**src/rtl/etcpu_boot_pkg.sv**
```systemverilog
// Shared types for the etcpu boot sequencer: FSM state encoding and instruction word width.
package etcpu_boot_pkg;

  localparam int INST_W = 32;

  typedef enum logic [2:0] {
    IDLE,
    LOAD,
    HOLD,
    RUN,
    ERR
  } boot_st_t;

endpackage

```
**src/rtl/etcpu_boot_ctrl.sv**
```systemverilog
// Boot sequencer: streams host words into instruction memory while holding the CPU in reset,
// then releases the core a fixed number of cycles after the last write.
module etcpu_boot_ctrl
  import etcpu_boot_pkg::*;
#(
  parameter int          INST_MEM_DEPTH = 256,
  parameter logic [31:0] BASE_ADDR      = 32'h0,
  parameter int          RST_HOLD       = 4,
  localparam int         CNT_W          = $clog2(INST_MEM_DEPTH) + 1
) (
  input  logic              clk,
  input  logic              rst_n,
  input  logic              boot_start,
  input  logic              ld_vld,
  output logic              ld_rdy,
  input  logic [INST_W-1:0] ld_dat,
  input  logic              ld_last,
  output logic              inst_mem_wr_wen,
  output logic [31:0]       inst_mem_wr_addr,
  output logic [INST_W-1:0] inst_mem_wr_dat,
  output logic              cpu_rst_n,
  output logic              busy,
  output logic              done,
  output logic              err,
  output logic [CNT_W-1:0]  word_cnt
);

  // Load port handshake: a beat transfers on any rising clk edge where ld_vld && ld_rdy.
  // ld_rdy is registered and never depends on ld_vld in the same cycle.

  localparam int                HOLD_W    = $clog2(RST_HOLD + 1);
  localparam logic [CNT_W-1:0]  DEPTH_C   = CNT_W'(INST_MEM_DEPTH);
  localparam logic [HOLD_W-1:0] HOLD_INIT = HOLD_W'(RST_HOLD - 1);

  boot_st_t          st, st_nxt;
  logic [CNT_W-1:0]  cnt_nxt;
  logic [HOLD_W-1:0] hold_cnt, hold_nxt;
  logic              accept;
  logic              full;

  always_comb begin
    accept   = (st == LOAD) && ld_vld && ld_rdy;
    full     = (word_cnt == DEPTH_C);
    st_nxt   = st;
    cnt_nxt  = word_cnt;
    hold_nxt = hold_cnt;
    case (st)
      IDLE, RUN, ERR: begin
        if (boot_start) begin
          st_nxt  = LOAD;
          cnt_nxt = '0;
        end
      end
      LOAD: begin
        if (accept) begin
          cnt_nxt = word_cnt + CNT_W'(1);
          if (ld_last) begin
            st_nxt   = HOLD;
            hold_nxt = HOLD_INIT;
          end
        end else if (ld_vld && full) begin
          st_nxt = ERR;
        end
      end
      HOLD: begin
        // A fresh request wins over a release that would happen this cycle.
        if (boot_start) begin
          st_nxt  = LOAD;
          cnt_nxt = '0;
        end else if (hold_cnt == '0) begin
          st_nxt = RUN;
        end else begin
          hold_nxt = hold_cnt - HOLD_W'(1);
        end
      end
      default: st_nxt = IDLE;
    endcase
  end

  // Outputs are decoded from the next state so they line up with the registered state.
  always_ff @(posedge clk or negedge rst_n) begin
    if (!rst_n) begin
      st               <= IDLE;
      word_cnt         <= '0;
      hold_cnt         <= '0;
      ld_rdy           <= 1'b0;
      busy             <= 1'b0;
      done             <= 1'b0;
      err              <= 1'b0;
      cpu_rst_n        <= 1'b0;
      inst_mem_wr_wen  <= 1'b0;
      inst_mem_wr_addr <= '0;
      inst_mem_wr_dat  <= '0;
    end else begin
      st              <= st_nxt;
      word_cnt        <= cnt_nxt;
      hold_cnt        <= hold_nxt;
      ld_rdy          <= (st_nxt == LOAD) && (cnt_nxt < DEPTH_C);
      busy            <= (st_nxt == LOAD) || (st_nxt == HOLD);
      done            <= (st_nxt == RUN);
      err             <= (st_nxt == ERR);
      cpu_rst_n       <= (st_nxt == RUN);
      inst_mem_wr_wen <= accept;
      if (accept) begin
        inst_mem_wr_addr <= BASE_ADDR + (32'(word_cnt) << 2);
        inst_mem_wr_dat  <= ld_dat;
      end
    end
  end

endmodule

```
**config.mk**
```make
export PLATFORM = asap7
export DESIGN_NAME = etcpu_boot_ctrl
export DESIGN_NICKNAME = d
export VERILOG_FILES = /design/src/rtl/etcpu_boot_pkg.sv /design/src/rtl/etcpu_boot_ctrl.sv
export SDC_FILE = /design/constraint.sdc
export NUM_CORES = 1
export LEC_CHECK = 0
export ABC_CLOCK_PERIOD_IN_PS = 260
export BUFFER_PORTS_ARGS = -buffer_cell BUFx2_ASAP7_75t_R
export CAP_MARGIN = 0
export CORE_MARGIN = 1
export CORE_UTILIZATION = 30
export CORNER = TC
export DETAILED_ROUTE_END_ITERATION = 16
export GPL_TIMING_DRIVEN = 0
export SYNTH_ARGS = -nofsm -noshare
export SYNTH_HDL_FRONTEND = slang
export SYNTH_SLANG_ARGS = --single-unit
```
**constraint.sdc**
```tcl
# times in ps, capacitances in fF
create_clock -name clk -period 260 [get_ports clk]
set_clock_uncertainty 20 [all_clocks]
set_input_delay 13 -clock clk [delete_from_list [all_inputs] [get_ports clk]]
set_output_delay 13 -clock clk [all_outputs]
set_load 2 [all_outputs]
```
**asap7_excerpts/config.mk**
```make
# Excerpt of asap7/config.mk
# A value set with ?= is a default, which the design's own settings replace.
export DONT_USE_CELLS          = *x1p*_ASAP7* *xp*_ASAP7*
export DONT_USE_CELLS          += SDF* ICG*
export MIN_ROUTING_LAYER       ?= M2
export MIN_CLK_ROUTING_LAYER   ?= M4
export MAX_ROUTING_LAYER       ?= M7
```
**asap7_excerpts/tech.lef**
```lef
# Excerpt of asap7/lef/asap7_tech_1x_201209.lef
LAYER M2
  TYPE ROUTING ;
  DIRECTION HORIZONTAL ;
  WIDTH 0.018 ;
  PITCH 0.045 0.036 ;
END M2
LAYER M3
  TYPE ROUTING ;
  DIRECTION VERTICAL ;
  PITCH 0.036 ;
  WIDTH 0.018 ;
END M3
LAYER M4
  TYPE ROUTING ;
  DIRECTION HORIZONTAL ;
  PITCH 0.048 ;
  WIDTH 0.024 ;
END M4
LAYER M5
  TYPE ROUTING ;
  DIRECTION VERTICAL ;
  PITCH 0.048 ;
  WIDTH 0.024 ;
END M5
LAYER M6
  TYPE ROUTING ;
  DIRECTION HORIZONTAL ;
  PITCH 0.064 ;
  WIDTH 0.032 ;
END M6
LAYER M7
  TYPE ROUTING ;
  DIRECTION VERTICAL ;
  PITCH 0.064 ;
  WIDTH 0.032 ;
  TYPE ROUTING ;
  DIRECTION VERTICAL ;
END M7
# Excerpt of asap7/lef/asap7sc7p5t_28_R_1x_220121a.lef
SITE asap7sc7p5t
  CLASS CORE ;
  SIZE 0.054 BY 0.270 ;
END asap7sc7p5t
```
**asap7_excerpts/setRC.tcl**
```tcl
# Excerpt of asap7/setRC.tcl
# Resistance in kohm and capacitance in fF, per um of wire. Final timing uses extracted values instead.
set_layer_rc -layer M2 -resistance 4.62311E-02 -capacitance 1.84542E-01
set_layer_rc -layer M3 -resistance 3.63251E-02 -capacitance 1.53955E-01
set_layer_rc -layer M4 -resistance 2.03083E-02 -capacitance 1.89434E-01
set_layer_rc -layer M5 -resistance 1.93005E-02 -capacitance 1.71593E-01
set_layer_rc -layer M6 -resistance 1.18619E-02 -capacitance 1.76146E-01
set_layer_rc -layer M7 -resistance 1.25311E-02 -capacitance 1.47030E-01
set_wire_rc -signal -resistance 3.23151E-02 -capacitance 1.73323E-01
set_wire_rc -clock -resistance 5.13971E-02 -capacitance 1.44549E-01
```
**asap7_excerpts/cells.lib**
```liberty
/* Parts of the Liberty data used for synthesis and timing (excerpt, values as in the source).
   Cells: for some kinds of gate, the type with the most total area after synthesis of the first
   run. Some cells of the worst setup path after synthesis of the first run are included. Delay
   tables are given for some arcs of that path, cut to the rows and columns near its slews and
   loads. Of an arc's conditions, only those that set its delay on the path are kept. The other
   tables are samples, cut to their first index points. All files have the units and conditions of
   the first. Other cells, attributes and tables are omitted. */
/* asap7/lib/NLDM/asap7sc7p5t_AO_RVT_TT_nldm_211120.lib.gz */
library (asap7sc7p5t_AO_RVT_TT_nldm_211120) {
  delay_model : table_lookup;
  capacitive_load_unit (1,ff);
  leakage_power_unit : "1pW";
  time_unit : "1ps";
  voltage_unit : "1V";
  nom_temperature : 25;
  nom_voltage : 0.7;
  operating_conditions (PVT_0P7V_25C) {
    process : 1;
    temperature : 25;
    voltage : 0.7;
  }
  lu_table_template (delay_template_7x7_x1) {
    variable_1 : input_net_transition;
    variable_2 : total_output_net_capacitance;
  }
  cell (AO21x1_ASAP7_75t_R) {
    area : 0.08748;
    leakage_power () {
      value : 121.333;
    }
    pin (Y) {
      direction : output;
      function : "(A1 * A2) + (B)";
      max_capacitance : 46.08;
    }
    pin (A1) {
      direction : input;
      capacitance : 0.556025;
    }
    pin (A2) {
      direction : input;
      capacitance : 0.57002;
    }
    pin (B) {
      direction : input;
      capacitance : 0.570737;
    }
  }
  cell (AOI211x1_ASAP7_75t_R) {
    area : 0.17496;
    pin (Y) {
      direction : output;
      function : "(!A1 * !B * !C) + (!A2 * !B * !C)";
      max_capacitance : 46.08;
      timing () {
        related_pin : "B";
        timing_sense : negative_unate;
        timing_type : combinational;
        when : "(!A1 * A2 * !C)";
        cell_rise (delay_template_7x7_x1) {
          index_1 ("10, 20, 40, 80");
          index_2 ("0.72, 1.44, 2.88");
          values ( \
            "14.2052, 18.4741, 26.8964", \
            "16.6929, 21.0094, 29.4314", \
            "20.1938, 25.3675, 34.4912", \
            "25.2156, 31.6487, 42.6199" \
          );
        }
      }
    }
    pin (A1) {
      direction : input;
      capacitance : 0.821352;
    }
    pin (A2) {
      direction : input;
      capacitance : 0.905058;
    }
    pin (B) {
      direction : input;
      capacitance : 0.880672;
    }
    pin (C) {
      direction : input;
      capacitance : 0.96419;
    }
  }
}
/* asap7/lib/NLDM/asap7sc7p5t_INVBUF_RVT_TT_nldm_220122.lib.gz */
library (asap7sc7p5t_INVBUF_RVT_TT_nldm_211120) {
  lu_table_template (delay_template_7x7_x1) {
    variable_1 : input_net_transition;
    variable_2 : total_output_net_capacitance;
  }
  cell (INVx2_ASAP7_75t_R) {
    area : 0.05832;
    pin (Y) {
      direction : output;
      function : "!A";
      max_capacitance : 92.16;
      timing () {
        related_pin : "A";
        timing_sense : negative_unate;
        timing_type : combinational;
        cell_rise (delay_template_7x7_x1) {
          index_1 ("20, 40");
          index_2 ("5.76, 11.52");
          values ( \
            "20.7805, 32.1129", \
            "27.8112, 39.6002" \
          );
        }
      }
    }
    pin (A) {
      direction : input;
      capacitance : 1.19281;
    }
  }
}
/* asap7/lib/NLDM/asap7sc7p5t_SEQ_RVT_TT_nldm_220123.lib */
library (asap7sc7p5t_SEQ_RVT_TT_nldm_220123) {
  lu_table_template (delay_template_7x7) {
    variable_1 : input_net_transition;
    variable_2 : total_output_net_capacitance;
  }
  power_lut_template (passive_power_template_7x1) {
    variable_1 : input_transition_time;
  }
  cell (DFFASRHQNx1_ASAP7_75t_R) {
    area : 0.37908;
    leakage_power () {
      value : 288.555;
    }
    pin (QN) {
      direction : output;
      function : "IQN";
      max_capacitance : 46.08;
      timing () {
        related_pin : "CLK";
        timing_sense : non_unate;
        timing_type : rising_edge;
        cell_rise (delay_template_7x7) {
          index_1 ("5, 10");
          index_2 ("1.44, 2.88, 5.76");
          values ( \
            "56.4726, 65.0016, 79.1087", \
            "58.1956, 66.7304, 80.8384" \
          );
        }
      }
    }
    pin (CLK) {
      direction : input;
      capacitance : 0.462899;
      internal_power () {
        when : "(!D * !RESETN * !SETN * !QN)";
        rise_power (passive_power_template_7x1) {
          index_1 ("5, 10, 20");
          values ( \
            "0.267014, 0.264108, 0.259228" \
          );
        }
      }
    }
    pin (D) {
      direction : input;
      capacitance : 0.561679;
    }
    pin (RESETN) {
      direction : input;
      capacitance : 0.73979;
    }
    pin (SETN) {
      direction : input;
      capacitance : 1.07945;
    }
    ff (IQN,IQNN) {
      clear : "!SETN";
      clocked_on : "CLK";
      next_state : "!D";
      preset : "!RESETN";
    }
  }
}
/* asap7/lib/NLDM/asap7sc7p5t_SIMPLE_RVT_TT_nldm_211120.lib.gz */
library (asap7sc7p5t_SIMPLE_RVT_TT_nldm_211120) {
  lu_table_template (delay_template_7x7_x1) {
    variable_1 : input_net_transition;
    variable_2 : total_output_net_capacitance;
  }
  cell (AND2x2_ASAP7_75t_R) {
    area : 0.08748;
    leakage_power () {
      value : 149.786;
    }
    pin (Y) {
      direction : output;
      function : "(A * B)";
      max_capacitance : 92.16;
    }
    pin (A) {
      direction : input;
      capacitance : 0.483326;
    }
    pin (B) {
      direction : input;
      capacitance : 0.526322;
    }
  }
  cell (AND5x2_ASAP7_75t_R) {
    area : 0.2916;
    pin (Y) {
      direction : output;
      function : "(A * B * C * D * E)";
      max_capacitance : 368.64;
      timing () {
        related_pin : "D";
        timing_sense : positive_unate;
        timing_type : combinational;
        cell_rise (delay_template_7x7_x1) {
          index_1 ("20, 40, 80");
          index_2 ("5.76, 11.52");
          values ( \
            "52.8136, 65.9323", \
            "56.3704, 69.4962", \
            "61.7423, 75.1035" \
          );
        }
      }
    }
    pin (A) {
      direction : input;
      capacitance : 0.997415;
    }
    pin (B) {
      direction : input;
      capacitance : 0.948971;
    }
    pin (C) {
      direction : input;
      capacitance : 0.977818;
    }
    pin (D) {
      direction : input;
      capacitance : 0.947618;
    }
    pin (E) {
      direction : input;
      capacitance : 0.934934;
    }
  }
  cell (OR5x1_ASAP7_75t_R) {
    area : 0.11664;
    pin (Y) {
      direction : output;
      function : "(A) + (B) + (C) + (D) + (E)";
      max_capacitance : 46.08;
      timing () {
        related_pin : "E";
        timing_sense : positive_unate;
        timing_type : combinational;
        cell_fall (delay_template_7x7_x1) {
          index_1 ("10, 20, 40");
          index_2 ("1.44, 2.88");
          values ( \
            "51.051, 58.3369", \
            "52.9409, 60.2208", \
            "56.1852, 63.4548" \
          );
        }
      }
    }
    pin (A) {
      direction : input;
      capacitance : 0.516661;
    }
    pin (B) {
      direction : input;
      capacitance : 0.469667;
    }
    pin (C) {
      direction : input;
      capacitance : 0.468006;
    }
    pin (D) {
      direction : input;
      capacitance : 0.468636;
    }
    pin (E) {
      direction : input;
      capacitance : 0.505944;
    }
  }
}
```
Use of the excerpt's cells after synthesis of the first run
Cells by type: DFFASRHQNx1 (count 60, area of all instances 22.745 sq um); AO21x1 (count 41, area of all instances 3.587 sq um); AND2x2 (count 39, area of all instances 3.412 sq um); AOI211x1 (count 2, area of all instances 0.350 sq um); AND5x2 (count 1, area of all instances 0.292 sq um); OR5x1 (count 2, area of all instances 0.233 sq um); INVx2 (count 1, area of all instances 0.058 sq um); types not in the excerpt (21) (count 163, area of all instances 11.635 sq um); total (count 309, area of all instances 42.311 sq um).

Cell delays on the worst setup path before layout of the first run
No wires, ideal clock.

Path kind: register to register. Launch clock arrival: 0.0 ps.

Arcs: DFFASRHQNx1 (arc CLK->QN, edge in and out rise->rise, input slew 0.0 ps, load 4.35 fF, arc delay 70.5 ps); INVx3 (arc A->Y, edge in and out rise->fall, input slew 51.5 ps, load 4.75 fF, arc delay 19.8 ps); OR5x1 (arc E->Y, edge in and out fall->fall, input slew 22.2 ps, load 2.30 fF, arc delay 57.6 ps); INVx2 (arc A->Y, edge in and out fall->rise, input slew 27.7 ps, load 5.79 fF, arc delay 23.6 ps); AND5x2 (arc D->Y, edge in and out rise->rise, input slew 30.4 ps, load 2.33 fF, arc delay 46.8 ps); AOI211x1 (arc B->Y, edge in and out rise->fall, input slew 20.9 ps, load 1.45 fF, arc delay 16.1 ps); AOI211x1 (arc B->Y, edge in and out fall->rise, input slew 30.5 ps, load 0.56 fF, arc delay 17.5 ps).

Arrival time: 251.9 ps. Required time: 211.7 ps. Path slack: -40.2 ps.

==> out/qor.csv, run 1 <==
metric,value,unit
outcome,"finished, violations left",
failing checks,setup timing,
Inserted Clock Buffers,9,
top_reg_cell synth,DFFASRHQNx1,
grt total ovfl,0,
r2r setup slk,-22,ps
first-pass GRT wire length,1.78,mm
Die ar.,193,µm²
endpoints failing setup,56,
RSZ-0062 raised after global routing,yes,
startpoint types,flip-flop,
Worst-Margin Slew,277,ps
share of layout cells above drive strength 1,54.7,%
max-cap violations,0,
Setup CP Type,flip-flop to flip-flop,
Layout area overhead,68.1,%
R2R cell count,7,
via/cell ratio,5.33,
library cells used by synthesis,28,
clk slew on worst S/H paths,19,ps
fin crit period,282,ps
I/O Buffers,92,
Tot Pwr,535,µW
largest fanout on the critical path,6,
ANT nets after route,0,
vias in the first global route,3644,
fraction of registers with async set/reset,100,%
CTS tree,done,
post-synthesis sequential area ratio,53.8,%
vias after detailed routing,3812,
Clock Sinks,60,
Die Y,13.9,µm
Tcrit/Tclk final,109,%
Longest Clk Path Bufs,2,
Worst EP required,283,ps
Static Leak,68.0,nW
"Core Util, Final",51.8,%
pins over their slew limit,0,
Yosys warning count,1,
# fillers,698,
final WL,1.12,mm
Boundary Pins,116,
setup_tns,-842,ps
final net count,662,
area of the core,137,µm²
Mean Syn Cell Area,0.137,µm²
Hold WC Path Type,input pin to flip-flop,
Yosys reg bits,60,
crit end category,flip-flop,
drt first pass iters,4,
Die Width,13.9,µm
critical path data arrival time,305,ps
HPWL Detailed,662,µm
CTS HTree Levels,3,
DR iter-0 viols,62,
Slew Limit Headroom,13.4,%
"commonest non-fill, non-tap cell in the layout",BUFx2,
clock latency on the worst-skew pair,61,ps
wire per inst,1.57,µm
Peak supply drop,3.64,mV
hold-critical path depth,5,
PwrDens,7520,nW/µm²
Root Driver,BUFx4,
Total GRT Usage,7.22,%
Final Hold Vio Count,0,
cell area after synthesis,42.3,µm²
largest net degree at the start of global routing,61,
DRC violation count after routing,0,
"commonest cells after routing, fill and taps aside","BUFx2 (218), DFFASRHQNx1 (60), TIEHIx1 (60)",
starting utilization of the core area,30.8,%
Placer Congestion,0.530,
slack of the critical path,-22.2,ps
Antenna Cells,0,
synthesized netlist cell count,309,
# rows,43,
fmax,3540,MHz
-- kinds of logic after synthesis --
logic type / Yosys count / share of synthesized area [%]
buf+inv: 101 / 13.1
simple gates: 77 / 16.8
compound gates: 69 / 16.2
flops: 60 / 53.8
other cells: 2 / 0.207
-- flip-flops by register name, summed over array words and instances (netlist names) --
name and flops:
done 1, inst_mem_wr_addr 9, st 2, word_cnt 9, inst_mem_wr_wen 1, ld_rdy 1
err 1, hold_cnt 3, inst_mem_wr_dat 32, busy 1
-- cell type report --
| class | instances | area, µm² | share of cell area (%) |
|---|---|---|---|
| Timing Repair Buffer | 223 | 17.6 | 24.7 |
| Sequential cell | 60 | 22.7 | 32.0 |
| Tap cell | 86 | 2.51 | 3.53 |
| Buffer | 36 | 3.99 | 5.62 |
| Inverter | 65 | 2.96 | 4.16 |
| Tie cell | 83 | 3.63 | 5.10 |
| Clock buffer | 15 | 1.90 | 2.66 |
| Timing Repair inverter | 1 | 0.117 | 0.164 |
| Multi-Input combinational cell | 146 | 15.7 | 22.1 |
-- through the flow --
step,worst slack (ps),hold slack [ps],instances,instance area [µm²]
after floorplan,-32.1,-28.2,390,46.4
after global placement,-49.8,31.7,568,55.6
after detailed placement,-51.9,32.0,568,55.6
after CTS,-24.1,0.0606,704,69.9
after global routing,-29.4,1.27,715,71.1
final,-22.2,5.08,715,71.1
-- worst paths after layout --
kind                                          start                   to
worst max-delay path                            err   inst_mem_wr_dat[5]
worst min-delay path                     ld_dat[19]  inst_mem_wr_dat[19]
worst max register to register                  err   inst_mem_wr_dat[5]
worst min register to register  inst_mem_wr_addr[8]  inst_mem_wr_addr[8]
max in group asynchronous                     rst_n  inst_mem_wr_dat[22]
min in group asynchronous                     rst_n  inst_mem_wr_addr[2]
-- critical path, stage by stage (launching register included) --
cell and delay [ps]:
DFFASRHQNx1 70, INVx3 11, OR5x1 57, INVx3 26
BUFx6f 25, BUFx12f 18, AND2x4 18, AO21x1 15
-- power breakdown --
| part | leakage (nW) | switching, mW | internal (mW) | total, mW |
|---|---|---|---|---|
| sequential | 10.1 | 0.00364 | 0.204 | 0.208 |
| combinational | 55.5 | 0.0501 | 0.0523 | 0.102 |
| clock | 2.40 | 0.0921 | 0.133 | 0.225 |
| total | 68.0 | 0.146 | 0.389 | 0.535 |
-- what timing repair did --
item	in CTS	in global routing
hold buffers	94	7
hold endpoints to repair	104	7
setup buffers	24	4
resized for setup	70	7
cloned	3	1
setup endpoints to repair	57	56
pin swaps	20	14
-- routing by layer --
layer	GRT usage (%)	vias up	wire length [µm]
M5	3.21	0	58
M4	2.24	69	102
M7	0	-	0
M2	16.4	2011	428
M1	-	1486	-
M3	13.8	246	530
M6	0	0	0
-- synthesized netlist by cell type (3+ instances only) --
master       number  area share, %
INVx1            63            6.5
DFFASRHQNx1      60             54
AO21x1           41            8.5
AND2x2           39            8.1
BUFx2            34            5.9
NAND2x1          16            3.3
OA21x2           12            2.9
AND3x1            6            1.2
OAI21x1           5            1.4
AOI21x1           4            1.1
OR3x1             4           0.83
OR2x2             3           0.62
(Power assumes the default switching activity.)
==> run 2, diff against run 1 <==
Settings changed: CELL_PAD_IN_SITES_DETAIL_PLACEMENT set to 0, CELL_PAD_IN_SITES_GLOBAL_PLACEMENT set to 1, PLACE_DENSITY_LB_ADDON set to 0.1.
==> run 2 against run 1 <==
The flow finishes with violations (hold timing, setup timing). Core utilization is 0.97 points lower. Worst setup slack improved by 2.9 ps. Global-route usage down 0.19 points. Wire length shrank 4.4%. Sequential share of layout area increased by 0.61 points. Power is 1.1% lower. Critical endpoint is now word_cnt[2].
==> out/qor.csv, run 2 (synthesis gave the netlist of run 1 again) <==
metric,value,unit,change
failing checks,"hold timing, setup timing",,
Gate power share,18.8,%,-0.4 points
# fillers,790,,+13%
HPWL Detailed,678,µm,+2.4%
crit end category,flip-flop,,
Antenna Cells,0,,unchanged
multi-input logic area,15.1,µm²,-3.7%
Peak supply drop,2.73,mV,-25%
Inserted Clock Buffers,9,,unchanged
PwrDens,7570,nW/µm²,+0.77%
top flop regs,"inst_mem_wr_dat: 32 flops, inst_mem_wr_addr: 9 flops, word_cnt: 9 flops",,
Layout area overhead,65.0,%,
Worst EP required,284,ps,about the same
Hold WC Path Type,input pin to asynchronous set/reset pin,,
Worst-Margin Slew,276,ps,-1.37 ps
RSZ-0062 raised after global routing,yes,,
via/cell ratio,5.17,,-3.0%
wire per inst,1.50,µm,-4.0%
grt total ovfl,0,,unchanged
Die Y,13.9,µm,unchanged
Sw Share,27.7,%,+0.46 points
Root Driver,BUFx4,,
Slew Limit Headroom,13.8,%,+0.43 points
endpoints failing setup,57,,+1.8%
GR peak layer,M2,,
M2 wire length,449,µm,+4.9%
M3 routed WL,480,µm,-9.4%
pins over their slew limit,0,,unchanged
internal power,382,µW,-1.7%
DRC violation count after routing,0,,unchanged
vias in the first global route,3568,,-2.1%
clock latency on the worst-skew pair,61,ps,about the same
# rows,43,,unchanged
vias after detailed routing,3684,,-3.4%
Boundary Pins,116,,unchanged
area of the core,137,µm²,unchanged
Total GRT Usage,7.03,%,-0.19 points
drt first pass iters,4,,unchanged
I/O Buffers,92,,unchanged
max-cap violations,0,,unchanged
Static Leak,64.9,nW,-4.5%
CTS tree,done,,
Die Width,13.9,µm,unchanged
final WL,1.07,mm,-4.4%
CTS HTree Levels,3,,unchanged
first-pass GRT wire length,1.73,mm,-2.9%
final net count,658,,-0.60%
largest fanout on the critical path,6,,unchanged
DP Worst Slack,-51.7,ps,+0.149 ps
fin crit period,279,ps,-2.94 ps
Longest Clk Path Bufs,2,,unchanged
Hold Worst Slack,-1.87,ps,-6.94 ps
startpoint types,flip-flop,,
"commonest non-fill, non-tap cell in the layout",BUFx2,,
starting utilization of the core area,30.8,%,unchanged
M3 GRT Util,12.8,%,-1.1 points
outcome,"finished, violations left",,
Final Hold Vio Count,1,,+1
sw power,147,µW,+0.56%
DR iter-0 viols,39,,-37%
"commonest cells after routing, fill and taps aside","BUFx2 (214), DFFASRHQNx1 (60), TIEHIx1 (60)",,
Placer Congestion,0.518,,-2.2%
Die ar.,193,µm²,unchanged
r2r setup slk,-19,ps,+3 ps
worst r2r src,err,,
Tcrit/Tclk final,107,%,-1.1 points
R2R cell count,7,,unchanged
GRT M2 Usage,16.2,%,-0.12 points
wire length on M4,79,µm,-23%
critical path data arrival time,303,ps,-2 ps
RR Endpoint,word_cnt[2],,
ANT nets after route,0,,unchanged
share of layout cells above drive strength 1,54.5,%,-0.22 points
clk slew on worst S/H paths,19,ps,about the same
largest register by flop count,inst_mem_wr_dat,,
M4 Usage GRT,2.42,%,+0.18 points
Layout Cells excl Fill,712,,-0.42%
Inst Count DP,568,,unchanged
Setup CP Type,flip-flop to flip-flop,,
Reg area,22.7,µm²,unchanged
slack of the critical path,-19.3,ps,+2.94 ps
Clock Power Share,42.0,%,about the same
Sequential Power Share,39.2,%,+0.4 points
Clock Sinks,60,,unchanged
max reg flops,32,,unchanged
largest net degree at the start of global routing,61,,unchanged
fmax,3580,MHz,+1.1%
[run 2: through the flow]
stage / setup TNS, ps / power [mW] / utilization [%] / cell area (µm²) / hold slack [ps]
2_1_floorplan: -1014 / 0.255 / - / 46.4 / -28.2
3_3_place_gp: -2199 / 0.284 / 40.5 / 55.6 / 31.6
3_5_place_dp: -2152 / 0.284 / 40.5 / 55.6 / 31.9
4_1_cts: -828 / 0.532 / 49.4 / 67.8 / 0.0984
5_1_grt: -1009 / 0.549 / 50.8 / 69.8 / 0.0898
6_report: -685 / 0.529 / 50.8 / 69.8 / -1.87
[run 2: per-layer routing]
layer	vias to the layer above	part of all wire, %
M6	0	0
M3	176	45
M2	1959	42
M4	70	7.4
M1	1479	-
M5	0	5.8
M7	-	0
[run 2: final cells by class]
class | count | area share [%]
Tap cell | 86 | 3.59
Inverter | 65 | 4.24
Sequential cell | 60 | 32.6
Timing Repair inverter | 1 | 0.146
Tie cell | 83 | 5.20
Buffer | 36 | 5.56
Clock buffer | 16 | 2.67
Timing Repair Buffer | 219 | 24.4
Multi-Input combinational cell | 146 | 21.6
[run 2: worst max-delay path: stages, from the launching register on]
cell and delay (ps):
DFFASRHQNx1 70, INVx3 11, OR5x1 57, BUFx6f 28
BUFx12f 19, AO21x1 22, AO21x1 21, NAND2x1 12
[run 2: worst max-delay path by stage]
stage                     startpoint             endpoint  slack [ps]  cells past startpoint
after floorplan                  err               ld_rdy         -32                      6
after global placement           err   inst_mem_wr_dat[4]         -53                      6
after detailed placement         err   inst_mem_wr_dat[4]         -52                      6
after CTS                        err          word_cnt[2]         -23                      7
after global routing             err  inst_mem_wr_dat[28]         -25                      7
final                            err          word_cnt[2]         -19                      7
[run 2: power by group through the flow]
stage	Clock (mW)	Sequential [mW]	Combinational, mW
CTS	0.228	0.207	0.0968
global placement	0	0.213	0.0708
floorplan	0	0.213	0.0418
detailed placement	0	0.213	0.0709
global route	0.236	0.208	0.106
finish	0.222	0.207	0.0993
[run 2: what timing repair did]
action                     4_1_cts  5_1_grt
gates resized for setup         46       17
hold buffers                    93        3
pin swaps                       10       18
cloned                           6        0
hold endpoints to repair       104        3
setup endpoints to repair       57       56
setup buffers                   17       10
